**config.mk**
```make
export PLATFORM = ihp-sg13g2
export DESIGN_NAME = demux_4bit_dos_canales_flat
export DESIGN_NICKNAME = d
export VERILOG_FILES = /design/src/rtl/demux_4bit_dos_canales_pkg.sv /design/src/rtl/demux_4bit_dos_canales_if.sv /design/src/rtl/demux_4bit_dos_canales_fifo.sv /design/src/rtl/demux_4bit_dos_canales.sv /design/src/flat_wrapper.sv
export SDC_FILE = /design/constraint.sdc
export NUM_CORES = 1
export LEC_CHECK = 0
export BUFFER_PORTS_ARGS = -buffer_cell sg13g2_buf_2
export CORE_ASPECT_RATIO = 0.9
export CORE_UTILIZATION = 55
export DETAILED_ROUTE_END_ITERATION = 12
export GPL_ROUTABILITY_DRIVEN = 0
export GPL_TIMING_DRIVEN = 1
export PLACE_DENSITY = 0.91
export SYNTH_ARGS = -nofsm -noshare
export SYNTH_HDL_FRONTEND = slang
export SYNTH_SLANG_ARGS = --single-unit
```
**constraint.sdc**
```tcl
create_clock -name clk -period 1.11 [get_ports clk]
set_input_delay 0.111 -clock clk [delete_from_list [all_inputs] [get_ports clk]]
set_output_delay 0.111 -clock clk [all_outputs]
set_load 0.01 [all_outputs]
```
**src/rtl/demux_4bit_dos_canales_pkg.sv**
```systemverilog
// Shared definitions for the two-channel nibble demultiplexer.
// Provides the channel select encoding and the default geometry.
package demux_pkg;

    localparam logic CH_A = 1'b0;
    localparam logic CH_B = 1'b1;

    localparam int DEF_WIDTH = 4;
    localparam int DEF_DEPTH = 2;

endpackage

```
**src/rtl/demux_4bit_dos_canales_if.sv**
```systemverilog
// Bus bundle between the nibble source, the demultiplexer and the two
// filter lanes. The master side drives the input word and the lane
// readies; the slave side (the demultiplexer) drives everything else.
// DEMUX_ALTERNATE_EN adds the in_alt strobe.
interface demux_4bit_dos_canales_if
    import demux_pkg::*;
#(
    parameter int WIDTH = DEF_WIDTH,
    parameter int DEPTH = DEF_DEPTH
);
    localparam int PTR_W = $clog2(DEPTH);

    logic [WIDTH-1:0] in_data;
    logic             in_sel;
    logic             in_valid;
    logic             in_ready;
`ifdef DEMUX_ALTERNATE_EN
    logic             in_alt;
`endif
    logic [WIDTH-1:0] a_data;
    logic             a_valid;
    logic             a_ready;
    logic [WIDTH-1:0] b_data;
    logic             b_valid;
    logic             b_ready;
    logic [PTR_W:0]   a_count;
    logic [PTR_W:0]   b_count;

    modport master (
`ifdef DEMUX_ALTERNATE_EN
        output in_alt,
`endif
        output in_data, in_sel, in_valid, a_ready, b_ready,
        input  in_ready, a_data, a_valid, b_data, b_valid, a_count, b_count
    );

    modport slave (
`ifdef DEMUX_ALTERNATE_EN
        input  in_alt,
`endif
        input  in_data, in_sel, in_valid, a_ready, b_ready,
        output in_ready, a_data, a_valid, b_data, b_valid, a_count, b_count
    );

endinterface

```
**src/rtl/demux_4bit_dos_canales_fifo.sv**
```systemverilog
// Small synchronous FIFO holding one channel's nibbles. The head entry is
// presented directly from storage; storage is cleared on reset so the head
// reads zero while empty after reset. Pushes when full and pops when empty
// are ignored.
module nibble_fifo
    import demux_pkg::*;
#(
    parameter int WIDTH = DEF_WIDTH,
    parameter int DEPTH = DEF_DEPTH,
    localparam int PTR_W = $clog2(DEPTH)
) (
    input  logic             clk,
    input  logic             reset,
    input  logic             push,
    input  logic             pop,
    input  logic [WIDTH-1:0] wdata,
    output logic [WIDTH-1:0] rdata,
    output logic             full,
    output logic             empty,
    output logic [PTR_W:0]   count
);

    localparam logic [PTR_W-1:0] PTR_ONE   = PTR_W'(1);
    localparam logic [PTR_W:0]   CNT_ONE   = (PTR_W + 1)'(1);
    localparam logic [PTR_W:0]   CNT_FULL  = (PTR_W + 1)'(DEPTH);

    // Pointer advance; DEPTH is a power of two so the wrap is natural.
    function automatic logic [PTR_W-1:0] ptr_inc(input logic [PTR_W-1:0] p);
        return p + PTR_ONE;
    endfunction

    logic [WIDTH-1:0] mem_r [DEPTH];
    logic [PTR_W-1:0] wr_ptr_r;
    logic [PTR_W-1:0] rd_ptr_r;
    logic [PTR_W:0]   count_r;
    logic             push_ok_s;
    logic             pop_ok_s;
    logic             full_s;
    logic             empty_s;

    // Occupancy flags and qualified push/pop strobes.
    always_comb begin
        full_s    = (count_r == CNT_FULL);
        empty_s   = (count_r == '0);
        push_ok_s = push & ~full_s;
        pop_ok_s  = pop & ~empty_s;
    end

    // Storage, pointers and occupancy count.
    always_ff @(posedge clk) begin
        if (reset) begin
            wr_ptr_r <= '0;
            rd_ptr_r <= '0;
            count_r  <= '0;
            for (int i = 0; i < DEPTH; i++) begin
                mem_r[i] <= '0;
            end
        end else begin
            if (push_ok_s) begin
                mem_r[wr_ptr_r] <= wdata;
                wr_ptr_r        <= ptr_inc(wr_ptr_r);
            end
            if (pop_ok_s) begin
                rd_ptr_r <= ptr_inc(rd_ptr_r);
            end
            case ({push_ok_s, pop_ok_s})
                2'b10:   count_r <= count_r + CNT_ONE;
                2'b01:   count_r <= count_r - CNT_ONE;
                default: count_r <= count_r;
            endcase
        end
    end

    assign rdata = mem_r[rd_ptr_r];
    assign full  = full_s;
    assign empty = empty_s;
    assign count = count_r;

endmodule

```
**src/rtl/demux_4bit_dos_canales.sv**
```systemverilog
// Registered 1-to-2 nibble demultiplexer. Each accepted input word is
// steered into channel A or B's FIFO; both channels drain independently.
// Optional feature macro: DEMUX_ALTERNATE_EN -- adds in_alt, which steers
// words alternately A, B, A, ... from an internal toggle instead of in_sel.
module demux_4bit_dos_canales
    import demux_pkg::*;
#(
    parameter int WIDTH = DEF_WIDTH,
    parameter int DEPTH = DEF_DEPTH,
    localparam int PTR_W = $clog2(DEPTH)
) (
    input  logic                       clk,
    input  logic                       reset,
    demux_4bit_dos_canales_if.slave    bus
);

    logic             eff_sel_s;
    logic             in_ready_s;
    logic             accept_s;
    logic             push_a_s;
    logic             push_b_s;
    logic             pop_a_s;
    logic             pop_b_s;
    logic             a_full_s;
    logic             a_empty_s;
    logic             b_full_s;
    logic             b_empty_s;
    logic [WIDTH-1:0] a_rdata_s;
    logic [WIDTH-1:0] b_rdata_s;
    logic [PTR_W:0]   a_count_s;
    logic [PTR_W:0]   b_count_s;

`ifdef DEMUX_ALTERNATE_EN
    logic toggle_r;

    // Alternation target: flips on every word accepted while in_alt is high.
    always_ff @(posedge clk) begin
        if (reset) begin
            toggle_r <= CH_A;
        end else if (accept_s && bus.in_alt) begin
            toggle_r <= ~toggle_r;
        end
    end

    // Effective target: toggle while alternating, in_sel otherwise.
    always_comb begin
        if (bus.in_alt) begin
            eff_sel_s = toggle_r;
        end else begin
            eff_sel_s = bus.in_sel;
        end
    end
`else
    // Effective target comes straight from in_sel.
    always_comb begin
        eff_sel_s = bus.in_sel;
    end
`endif

    // Ready depends only on the target's full flag, never on lane readies.
    always_comb begin
        if (eff_sel_s == CH_B) begin
            in_ready_s = ~b_full_s;
        end else begin
            in_ready_s = ~a_full_s;
        end
        accept_s = bus.in_valid & in_ready_s;
        push_a_s = accept_s & (eff_sel_s == CH_A);
        push_b_s = accept_s & (eff_sel_s == CH_B);
        pop_a_s  = ~a_empty_s & bus.a_ready;
        pop_b_s  = ~b_empty_s & bus.b_ready;
    end

    nibble_fifo #(.WIDTH(WIDTH), .DEPTH(DEPTH)) u_fifo_a (
        .clk   (clk),
        .reset (reset),
        .push  (push_a_s),
        .pop   (pop_a_s),
        .wdata (bus.in_data),
        .rdata (a_rdata_s),
        .full  (a_full_s),
        .empty (a_empty_s),
        .count (a_count_s)
    );

    nibble_fifo #(.WIDTH(WIDTH), .DEPTH(DEPTH)) u_fifo_b (
        .clk   (clk),
        .reset (reset),
        .push  (push_b_s),
        .pop   (pop_b_s),
        .wdata (bus.in_data),
        .rdata (b_rdata_s),
        .full  (b_full_s),
        .empty (b_empty_s),
        .count (b_count_s)
    );

    assign bus.in_ready = in_ready_s;
    assign bus.a_data   = a_rdata_s;
    assign bus.a_valid  = ~a_empty_s;
    assign bus.a_count  = a_count_s;
    assign bus.b_data   = b_rdata_s;
    assign bus.b_valid  = ~b_empty_s;
    assign bus.b_count  = b_count_s;

endmodule
```
**src/flat_wrapper.sv**
```systemverilog
// flat-port wrapper written by rule: the top's interface ports become plain ports
module demux_4bit_dos_canales_flat import demux_pkg::*;
#(
    parameter int WIDTH = DEF_WIDTH,
    parameter int DEPTH = DEF_DEPTH,
    localparam int PTR_W = $clog2(DEPTH)
)
  (clk, reset, bus_in_data, bus_in_sel, bus_in_valid, bus_a_ready, bus_b_ready, bus_in_ready, bus_a_data, bus_a_valid, bus_b_data, bus_b_valid, bus_a_count, bus_b_count);
  demux_4bit_dos_canales_if #(.WIDTH(WIDTH), .DEPTH(DEPTH)) bus_i ();
  input  logic clk;
  input  logic reset;
  input wire logic [$bits(bus_i.in_data)-1:0] bus_in_data;
  input wire logic [$bits(bus_i.in_sel)-1:0] bus_in_sel;
  input wire logic [$bits(bus_i.in_valid)-1:0] bus_in_valid;
  input wire logic [$bits(bus_i.a_ready)-1:0] bus_a_ready;
  input wire logic [$bits(bus_i.b_ready)-1:0] bus_b_ready;
  output wire logic [$bits(bus_i.in_ready)-1:0] bus_in_ready;
  output wire logic [$bits(bus_i.a_data)-1:0] bus_a_data;
  output wire logic [$bits(bus_i.a_valid)-1:0] bus_a_valid;
  output wire logic [$bits(bus_i.b_data)-1:0] bus_b_data;
  output wire logic [$bits(bus_i.b_valid)-1:0] bus_b_valid;
  output wire logic [$bits(bus_i.a_count)-1:0] bus_a_count;
  output wire logic [$bits(bus_i.b_count)-1:0] bus_b_count;
  assign bus_i.in_data = bus_in_data;
  assign bus_i.in_sel = bus_in_sel;
  assign bus_i.in_valid = bus_in_valid;
  assign bus_i.a_ready = bus_a_ready;
  assign bus_i.b_ready = bus_b_ready;
  assign bus_in_ready = bus_i.in_ready;
  assign bus_a_data = bus_i.a_data;
  assign bus_a_valid = bus_i.a_valid;
  assign bus_b_data = bus_i.b_data;
  assign bus_b_valid = bus_i.b_valid;
  assign bus_a_count = bus_i.a_count;
  assign bus_b_count = bus_i.b_count;
  demux_4bit_dos_canales #(.WIDTH(WIDTH), .DEPTH(DEPTH)) u_core (.clk(clk), .reset(reset), .bus(bus_i));
endmodule
```
==> metrics.txt, run 1 <==
status=finished clean; syn_area_per_cell=19.00 um2; crit end category=flop; Placeable Area=0.004238 mm2; Setup Fix Bufs, Post-CTS=0; ys flop type=dfrbpq_1; Die Span Y=roughly 100 um; FILL cells=around 200; Worst Path Arrival=1.07 ns; clk_skew=~0.0017 ns; number of port buffers=24; post-CTS sizing=0; slowest stage delay, CP=roughly 0.27 ns; fraction of layout cells with a size suffix above 1=0.1720; Worst Path Class, Setup=reg2reg; Starting Density=0.5783; top cell family by delay on the critical path=simple AND/OR/NAND/NOR gates; CTS max path bufs=2; DRT Pass-1 Iters=4; vias in the first global route=around 1100; Setup WS pre-CTS=0.1349 ns; largest net degree at the start of global routing=9; maximum clock rate=between 1 and 1.5 GHz; largest cells by area after synthesis=dfrbpq_1 (52%), mux2_1 (19%), nor2b_1 (8.5%); Antenna diodes=0; Routed Antenna Nets=0; RSZ-0062 raised after global routing=no; RR Startpoint=u_core.u_fifo_a.count[0]; Vias/cell=about 5.4; Hold Path Origin=bus_b_ready; global-route wire length before repair=a little under 7000 um; num rows=16; WHS Path Cells=3; max-fanout violation count=0; CTS tree=done; fin worst setup slack=~0.12 ns; global route hottest layer=Metal2; max_slew headroom=0.8843; Final min period=0.9909 ns; count leader, synth=dfrbpq_1; Slew Viols, Final=0; final setup fails=0; grt ovf=0; leading area contributor after synthesis=dfrbpq_1; GR Layer Usage Metal4=0; worst hold slack=approximately 0.17 ns; Worst Path Buf+Inv=0; CTS H-tree lvls=2; Root Buffer=buf_4; Static Leak=97.84 nW; Metal3 Usage GRT=0.09665; R2R Setup Slk=around 0.12 ns; final instance area=slightly below 0.003 mm2; Post-DP Area=about 0.0029 mm2; Max VDD drop=about 2.4 mV; via count=between 1000 and 1500; CP Cell Sequence=nand2b_2, nand3b_1, mux2_1; clk sinks=26; Post-CTS Hold Buffers=0; Worst-Margin Slew=0.2901 ns; detailed router's first-iteration violation count=45; Crit Path Max Fanout=8; library cells used by synthesis=25; Seq/Total Area, Yosys=0.5196; Metal2 Track Usage GR=0.1546; CP max-delay cell=nand3b_1; worst min path class=in2reg; Power per Cell Area=between 600 and 700 mW/mm2; Synth Register Bits=26; Die X=105.4 um; initial antenna violation count=0; total CTS buffers=5; register area=around 0.0013 mm2; Area Growth Syn to Fin=19.84%; Taps Inserted=0; worst hold endpoint=u_core.u_fifo_b.count[1]; area of the multi-input gates=~0.0011 mm2; Post-Syn Area=approximately 0.0025 mm2; Crit path required time=1.19 ns; CTS clk-pin slew, worst paths=about 0.05 ns; Avg WL per Cell=roughly 22 um; reported max-cap violation count=0; Synth top area share=0.5196; final hold violations=0; startpoint types=flop; nets@finish=about 200; period utilization=0.8927; Post-synth top cells=dfrbpq_1 (26), mux2_1 (25), nor2b_1 (23); clock latency on the worst-skew pair=roughly 0.20 ns; R2R Path End=u_core.u_fifo_a.mem_r[0][3]; R2R cell count=3; DP HPWL=3294 um; IO Pins=25; warnings from Yosys=1; gr usage total=0.06100; setup_tns=0 ns; die area=just over 0.01 mm2; DRC viols=0; Post-Route WL=4071 um; Cells after Synth=129
==> cells in the final DEF, fill, tap and decap left out, drive strengths merged, types with 2 or more instances in the layout <==
cell,n
buf,35
dfrbpq,26
tiehi,26
mux2,25
nor2b,25
nor2,8
a21oi,8
inv,6
o21ai,6
nand3b,4
nand2b,4
a22oi,2
xor2,2
==> how the worst max path moves through the flow <==
stage / start / to / cells past startpoint
4_1_cts: u_core.u_fifo_a.count[0] / u_core.u_fifo_a.mem_r[0][3] / 3
3_5_place_dp: u_core.u_fifo_a.count[0] / u_core.u_fifo_a.mem_r[0][3] / 3
5_1_grt: u_core.u_fifo_a.count[0] / u_core.u_fifo_a.mem_r[0][2] / 3
6_report: u_core.u_fifo_a.count[0] / u_core.u_fifo_a.mem_r[0][3] / 3
2_1_floorplan: u_core.u_fifo_a.count[0] / u_core.u_fifo_a.mem_r[1][0] / 3
3_3_place_gp: u_core.u_fifo_a.count[0] / u_core.u_fifo_a.mem_r[0][1] / 3
==> state kept, by name, summed over array words and instances (netlist names), named ones only <==
| register | flops |
|---|---|
| u_core.u_fifo_a.mem_r | 8 |
| u_core.u_fifo_b.mem_r | 8 |
| u_core.u_fifo_a.count | 2 |
| u_core.u_fifo_b.rd_ptr_r | 1 |
| u_core.u_fifo_b.count | 2 |
| u_core.u_fifo_b.wr_ptr_r | 1 |
| u_core.u_fifo_a.wr_ptr_r | 1 |
| u_core.u_fifo_a.rd_ptr_r | 1 |
==> metal layers <==
layer	vias to the layer above	wire length, um
Metal1	546	-
Metal2	443	2177
Metal3	20	1800
Metal4	0	94
Metal5	-	0
==> cell families (layout without fill, tap and decap cells) <==
family | Yosys count | in the layout | share of synthesized area
compound gates | 17 | 17 | 0.06585
mux | 25 | 25 | 0.1851
buf+inv | 9 | 41 | 0.02517
flops | 26 | 26 | 0.5196
other cells | 1 | 26 | 0.002961
xor+xnor | 2 | 2 | 0.01184
simple gates | 49 | 49 | 0.1895
==> final cells by class <==
class,count,area share
multi-input cells,93,0.3774
repair buffers,30,0.08894
flip-flops and latches,26,0.4336
clock buffers,5,0.02471
tie cells,26,0.06424
clock inverters,2,0.003706
inverters,4,0.007412
==> power by group <==
group	internal (W)	switching [W]
Sequential	0.00131	0.0000211
Clock	0.000172	0.000201
Combinational	0.0000909	0.0000797
Total	0.00158	0.000302
==> through the flow <==
stage            util  instances  power, W
2_1_floorplan       -        154  0.001464
3_3_place_gp   0.6734        179  0.001515
3_5_place_dp   0.6734        179  0.001524
4_1_cts        0.6931        186  0.001896
5_1_grt        0.6931        186  0.001955
6_report       0.6931        186  0.001879
==> worst register-to-register path: cells and delay by family (launching register included) <==
| kind | cells | stage delay [ns] |
|---|---|---|
| muxes | 1 | 0.20 |
| and+or+nand+nor | 2 | 0.42 |
| DFF | 1 | 0.26 |
(Power assumes the default switching activity.)
==> run 2, diff against run 1 <==
--- a/config.mk
+++ b/config.mk
@@ -5,13 +5,13 @@
 export SDC_FILE = /design/constraint.sdc
 export NUM_CORES = 1
 export LEC_CHECK = 0
-export BUFFER_PORTS_ARGS = -buffer_cell sg13g2_buf_2
 export CORE_ASPECT_RATIO = 0.9
 export CORE_UTILIZATION = 55
 export DETAILED_ROUTE_END_ITERATION = 12
+export DONT_BUFFER_PORTS = 1
 export GPL_ROUTABILITY_DRIVEN = 0
 export GPL_TIMING_DRIVEN = 1
-export PLACE_DENSITY = 0.91
+export PLACE_DENSITY = 0.84
 export SYNTH_ARGS = -nofsm -noshare
 export SYNTH_HDL_FRONTEND = slang
 export SYNTH_SLANG_ARGS = --single-unit
==> metrics.txt, run 2 (synthesis results as in run 1) <==
status=finished clean (unchanged); clock latency on the worst-skew pair=0.19 ns (was 0.20 ns); Max VDD drop=3.550 mV (was 2.434 mV); CTS H-tree lvls=2 (unchanged); total power=0.001825 W (was 0.001879 W); global-route wire length before repair=6314 um (was 6732 um); Die X=105.4 um (unchanged); total CTS buffers=5 (unchanged); clk sinks=26 (unchanged); Worst Path Class, Setup=reg2reg (unchanged); number of port buffers=0 (was 24); initial antenna violation count=0 (unchanged); fin worst setup slack=0.1685 ns (was 0.1191 ns); Worst Path Buf+Inv=0 (unchanged); largest net degree at the start of global routing=26 (was 9); maximum clock rate=1.062 GHz (was 1.009 GHz); Final min period=0.9415 ns (was 0.9909 ns); final setup fails=0 (unchanged); Worst-Margin Slew=0.2688 ns (was 0.2901 ns); Taps Inserted=0 (unchanged); Routed Antenna Nets=0 (unchanged); Crit path required time=1.19 ns (about the same); reported max-cap violation count=0 (unchanged); nets@finish=171 (was 196); worst min path class=in2reg (unchanged); most frequent cells in the layout=dfrbpq_1 (26), tiehi (26), mux2_1 (25) (unchanged); gr usage total=0.05731 (was 0.06100); vias in the first global route=993 (was 1106); max-fanout violation count=0 (unchanged); CTS tree=done (unchanged); clk_skew=0.001186 ns (was 0.001714 ns); die area=0.01036 mm2 (unchanged); top cell family by delay on the critical path=simple AND/OR/NAND/NOR gates (unchanged); Slew Viols, Final=0 (unchanged); Setup WS pre-CTS=0.1811 ns (was 0.1349 ns); crit end category=flop (unchanged); slowest stage delay, CP=0.28 ns (was 0.27 ns); Die Span Y=98.34 um (unchanged); Avg WL per Cell=23.23 um (was 21.89 um); grt ovf=0 (unchanged); startpoint types=flop (unchanged); Crit Path Max Fanout=7 (was 8); IO Pins=25 (unchanged); DRT Pass-1 Iters=4 (unchanged); Area Growth Syn to Fin=11.03% (was 19.84%); CTS clk-pin slew, worst paths=0.05 ns (about the same); max_slew headroom=0.8928 (was 0.8843); num rows=16 (unchanged); Starting Density=0.5783 (unchanged); RSZ-0062 raised after global routing=no (unchanged); Post-Route WL=3740 um (was 4071 um); Root Buffer=buf_4 (unchanged); DP HPWL=2931 um (was 3294 um); fraction of layout cells with a size suffix above 1=0.04969 (was 0.1720); CP Cell Sequence=nor2b_2, nand3b_1, mux2_1 (was nand2b_2, nand3b_1, mux2_1); detailed router's first-iteration violation count=30 (was 45); Layout Utilization=0.6421 (was 0.6931); CTS max path bufs=2 (unchanged); Antenna diodes=0 (unchanged); final hold violations=0 (unchanged); Power per Cell Area=670.6 mW/mm2 (was 639.6 mW/mm2); period utilization=0.8482 (was 0.8927); biggest regs=u_core.u_fifo_a.mem_r (8), u_core.u_fifo_b.mem_r (8) (unchanged); CP max-delay cell=dfrbpq_1 (was nand3b_1); Placeable Area=0.004238 mm2 (unchanged); via count=925 (was 1009); Worst Path Arrival=1.02 ns (was 1.07 ns); setup_tns=0 ns (unchanged); Static Leak=105.3 nW (was 97.84 nW); Vias/cell=5.745 (was 5.425); worst hold slack=0.06356 ns (was 0.1731 ns); DRC viols=0 (unchanged)
## run 2: power breakdown
| group | internal [W] | switching, W | total (W) |
|---|---|---|---|
| logic | 0.0000701 | 0.0000624 | 0.000133 |
| registers | 0.00131 | 0.0000195 | 0.00133 |
| clock network | 0.000172 | 0.000187 | 0.000359 |
| total | 0.00156 | 0.000269 | 0.00183 |
## run 2: final timing paths
| check | cells after the start | slack, ns | start | to |
|---|---|---|---|---|
| setup / recovery | 3 | 0.17 | u_core.u_fifo_b.count[0] | u_core.u_fifo_b.mem_r[1][3] |
| hold / removal | 2 | 0.06 | bus_b_ready | u_core.u_fifo_b.count[1] |
| setup reg to reg | 3 | 0.17 | u_core.u_fifo_b.count[0] | u_core.u_fifo_b.mem_r[1][3] |
| hold reg to reg | 2 | 0.33 | u_core.u_fifo_a.wr_ptr_r | u_core.u_fifo_a.wr_ptr_r |
## run 2: cell type report
cell class | count | area, um2
Inverter | 4 | 21.77
Tie cell | 26 | 188.7
Multi-Input combinational cell | 93 | 1109
Clock buffer | 5 | 72.58
Sequential cell | 26 | 1274
Clock inverter | 2 | 10.89
Timing Repair Buffer | 5 | 45.36
Fill cell | 219 | 1517
## run 2: through the flow
step	instances	cell area, um2
2_1_floorplan	154	2633
3_3_place_gp	153	2622
3_5_place_dp	153	2622
4_1_cts	161	2722
5_1_grt	161	2722
6_report	161	2722
## run 2: worst reg2reg max path: stages (launching register included)
cell and delay, ns:
dfrbpq_1 0.28, nor2b_2 0.11, nand3b_1 0.25, mux2_1 0.19
## run 2: timing repair
item | 4_1_cts | 5_1_grt
hold buffers | 1 | 0
resized for setup | 0 | 0
endpoints found under the hold margin | 8 | 0
setup buffers | 0 | 0
## run 2: metal layers
layer / routed length [um] / vias to the layer above / GRT usage / part of all wire
Metal1: - / 499 / - / -
Metal2: 1906 / 418 / 0.1422 / 0.51
Metal3: 1776 / 8 / 0.09308 / 0.47
Metal4: 57 / 0 / 0 / 0.015
Metal5: 0 / - / 0 / 0
==> run 3, diff against run 2 <==
==> constraint.sdc (replaced) <==
create_clock -name clk -period 0.9 [get_ports clk]
set_input_delay 0.09 -clock clk [delete_from_list [all_inputs] [get_ports clk]]
set_output_delay 0.09 -clock clk [all_outputs]
set_load 0.01 [all_outputs]
==> metrics.txt, run 3 (synthesis results as in run 1) <==
FILL cells=202 (was 219); max_slew headroom=0.8949 (was 0.8928); clock latency on the worst-skew pair=0.19 ns (about the same); vias in the first global route=993 (unchanged); final instance area=0.002738 mm2 (was 0.002722 mm2); Worst Path Class, Setup=reg2reg (unchanged); Slew Viols, Final=0 (unchanged); initial antenna violation count=0 (unchanged); DRT Pass-1 Iters=4 (unchanged); Antenna diodes=0 (unchanged); clk_skew=0.002724 ns (was 0.001186 ns); Crit path required time=0.97 ns (was 1.19 ns); WHS Path Cells=2 (unchanged); reported max-cap violation count=0 (unchanged); global-route wire length before repair=5954 um (was 6314 um); worst min path class=in2reg (unchanged); R2R cell count=3 (unchanged); max-fanout violation count=0 (unchanged); RSZ-0062 raised after global routing=no (unchanged); via count=903 (was 925); Clock power frac=0.199 (was 0.196); DRT Metal2 WL=1958 um (was 1906 um); CTS clk-pin slew, worst paths=0.05 ns (about the same); startpoint types=flop (unchanged); most frequent cells in the layout=dfrbpq_1 (26), tiehi (26), mux2_1 (25) (unchanged); grt ovf=0 (unchanged); Worst-Margin Slew=0.2635 ns (was 0.2688 ns); Area Growth Syn to Fin=11.70% (was 11.03%); Max VDD drop=6.659 mV (was 3.550 mV); top layer reached by signal wires=Metal4 (unchanged); Static Leak=106.0 nW (was 105.3 nW); DRC viols=0 (unchanged); Vias/cell=5.574 (was 5.745); Die Span Y=98.34 um (unchanged); clk sinks=26 (unchanged); Power per Cell Area=823.8 mW/mm2 (was 670.6 mW/mm2); Root Buffer=buf_4 (unchanged); switching share of total power=0.1490 (was 0.1473); maximum clock rate=1.195 GHz (was 1.062 GHz); nets@finish=172 (was 171); Taps Inserted=0 (unchanged); Final min period=0.8365 ns (was 0.9415 ns); die area=0.01036 mm2 (unchanged); Crit Path Max Fanout=5 (was 7); final setup fails=0 (unchanged); total power=0.002256 W (was 0.001825 W); Starting Density=0.5783 (unchanged); CTS max path bufs=2 (unchanged); fraction of layout cells with a size suffix above 1=0.06173 (was 0.04969); Seq pwr share=0.727 (was 0.731); power share of the combinational group=0.074 (was 0.073); period utilization=0.9295 (was 0.8482); detailed router's first-iteration violation count=25 (was 30); num rows=16 (unchanged); largest net degree at the start of global routing=26 (unchanged); crit end category=flop (unchanged); setup_tns=0 ns (unchanged); Routed Antenna Nets=0 (unchanged); WL Metal3=1663 um (was 1776 um); gr usage total=0.05300 (was 0.05731); Metal4 WL=18 um (was 57 um); Worst Path Arrival=0.91 ns (was 1.02 ns); number of port buffers=0 (unchanged); total CTS buffers=5 (unchanged); IO Pins=25 (unchanged); switching power total=0.0003360 W (was 0.0002688 W); CTS H-tree lvls=2 (unchanged); P_int=0.001919 W (was 0.001556 W); Post-DP Area=0.002629 mm2 (was 0.002622 mm2); biggest regs=u_core.u_fifo_a.mem_r (8), u_core.u_fifo_b.mem_r (8) (unchanged); final hold violations=0 (unchanged); DP HPWL=2780 um (was 2931 um); Avg WL per Cell=22.47 um (was 23.23 um); Die X=105.4 um (unchanged); Post-Route WL=3640 um (was 3740 um); Setup Fix Bufs, Post-CTS=0 (unchanged); CTS tree=done (unchanged); Placeable Area=0.004238 mm2 (unchanged); status=finished clean (unchanged)
-- run 3: area by class of cell --
| type | count | area (um2) | share of cell area |
|---|---|---|---|
| tie | 26 | 188.7 | 0.06892 |
| sequential | 26 | 1274 | 0.4652 |
| timing repair buffer | 6 | 52.62 | 0.01922 |
| clock buffer | 5 | 72.58 | 0.02651 |
| clock inverter | 2 | 10.89 | 0.003976 |
| multi-input combinational | 93 | 1118 | 0.4082 |
| inverter | 4 | 21.77 | 0.007952 |
-- run 3: metal layers --
layer,vias up,global-route usage
Metal5,-,0
Metal4,0,0
Metal3,4,0.08559
Metal2,402,0.1322
Metal1,497,-
-- run 3: what timing repair did --
item | CTS | global route
setup endpoints to repair | 0 | 3
hold endpoints to repair | 8 | 0
hold buffers | 1 | 0
resized for setup | 0 | 2
-- run 3: worst paths after layout --
path | start | to | slack (ns)
max | u_core.u_fifo_a.count[0] | u_core.u_fifo_a.mem_r[0][0] | 0.06
min | reset | u_core.u_fifo_b.count[1] | 0.04
max reg2reg | u_core.u_fifo_a.count[0] | u_core.u_fifo_a.mem_r[0][0] | 0.06
min reg2reg | u_core.u_fifo_a.wr_ptr_r | u_core.u_fifo_a.wr_ptr_r | 0.33
-- run 3: critical path, stage by stage, from the launching register on --
cell and delay [ns]:
dfrbpq_1 0.19, nand2b_2 0.10, nand3b_1 0.24, mux2_1 0.19
-- run 3: stage by stage --
stage | utilization | std cells | worst slack, ns | hold WS (ns)
finish | 0.6460 | 162 | 0.06346 | 0.04368
global route | 0.6460 | 162 | 0.004477 | 0.04686
detailed placement | 0.6203 | 154 | 0.06717 | 0.1549
global placement | 0.6203 | 154 | 0.09452 | 0.1549
CTS | 0.6438 | 162 | 0.04479 | 0.03401
floorplan | - | 154 | 0.05620 | 0.2271
-- run 3: power by group through the flow --
stage / clock (W) / sequential [W] / combinational (W)
after CTS: 0.000469 / 0.00164 / 0.000167
after global routing: 0.000510 / 0.00164 / 0.000186
after global placement: 0 / 0.00166 / 0.000157
after detailed placement: 0 / 0.00166 / 0.000161
final: 0.000449 / 0.00164 / 0.000167
after floorplan: 0 / 0.00166 / 0.000143
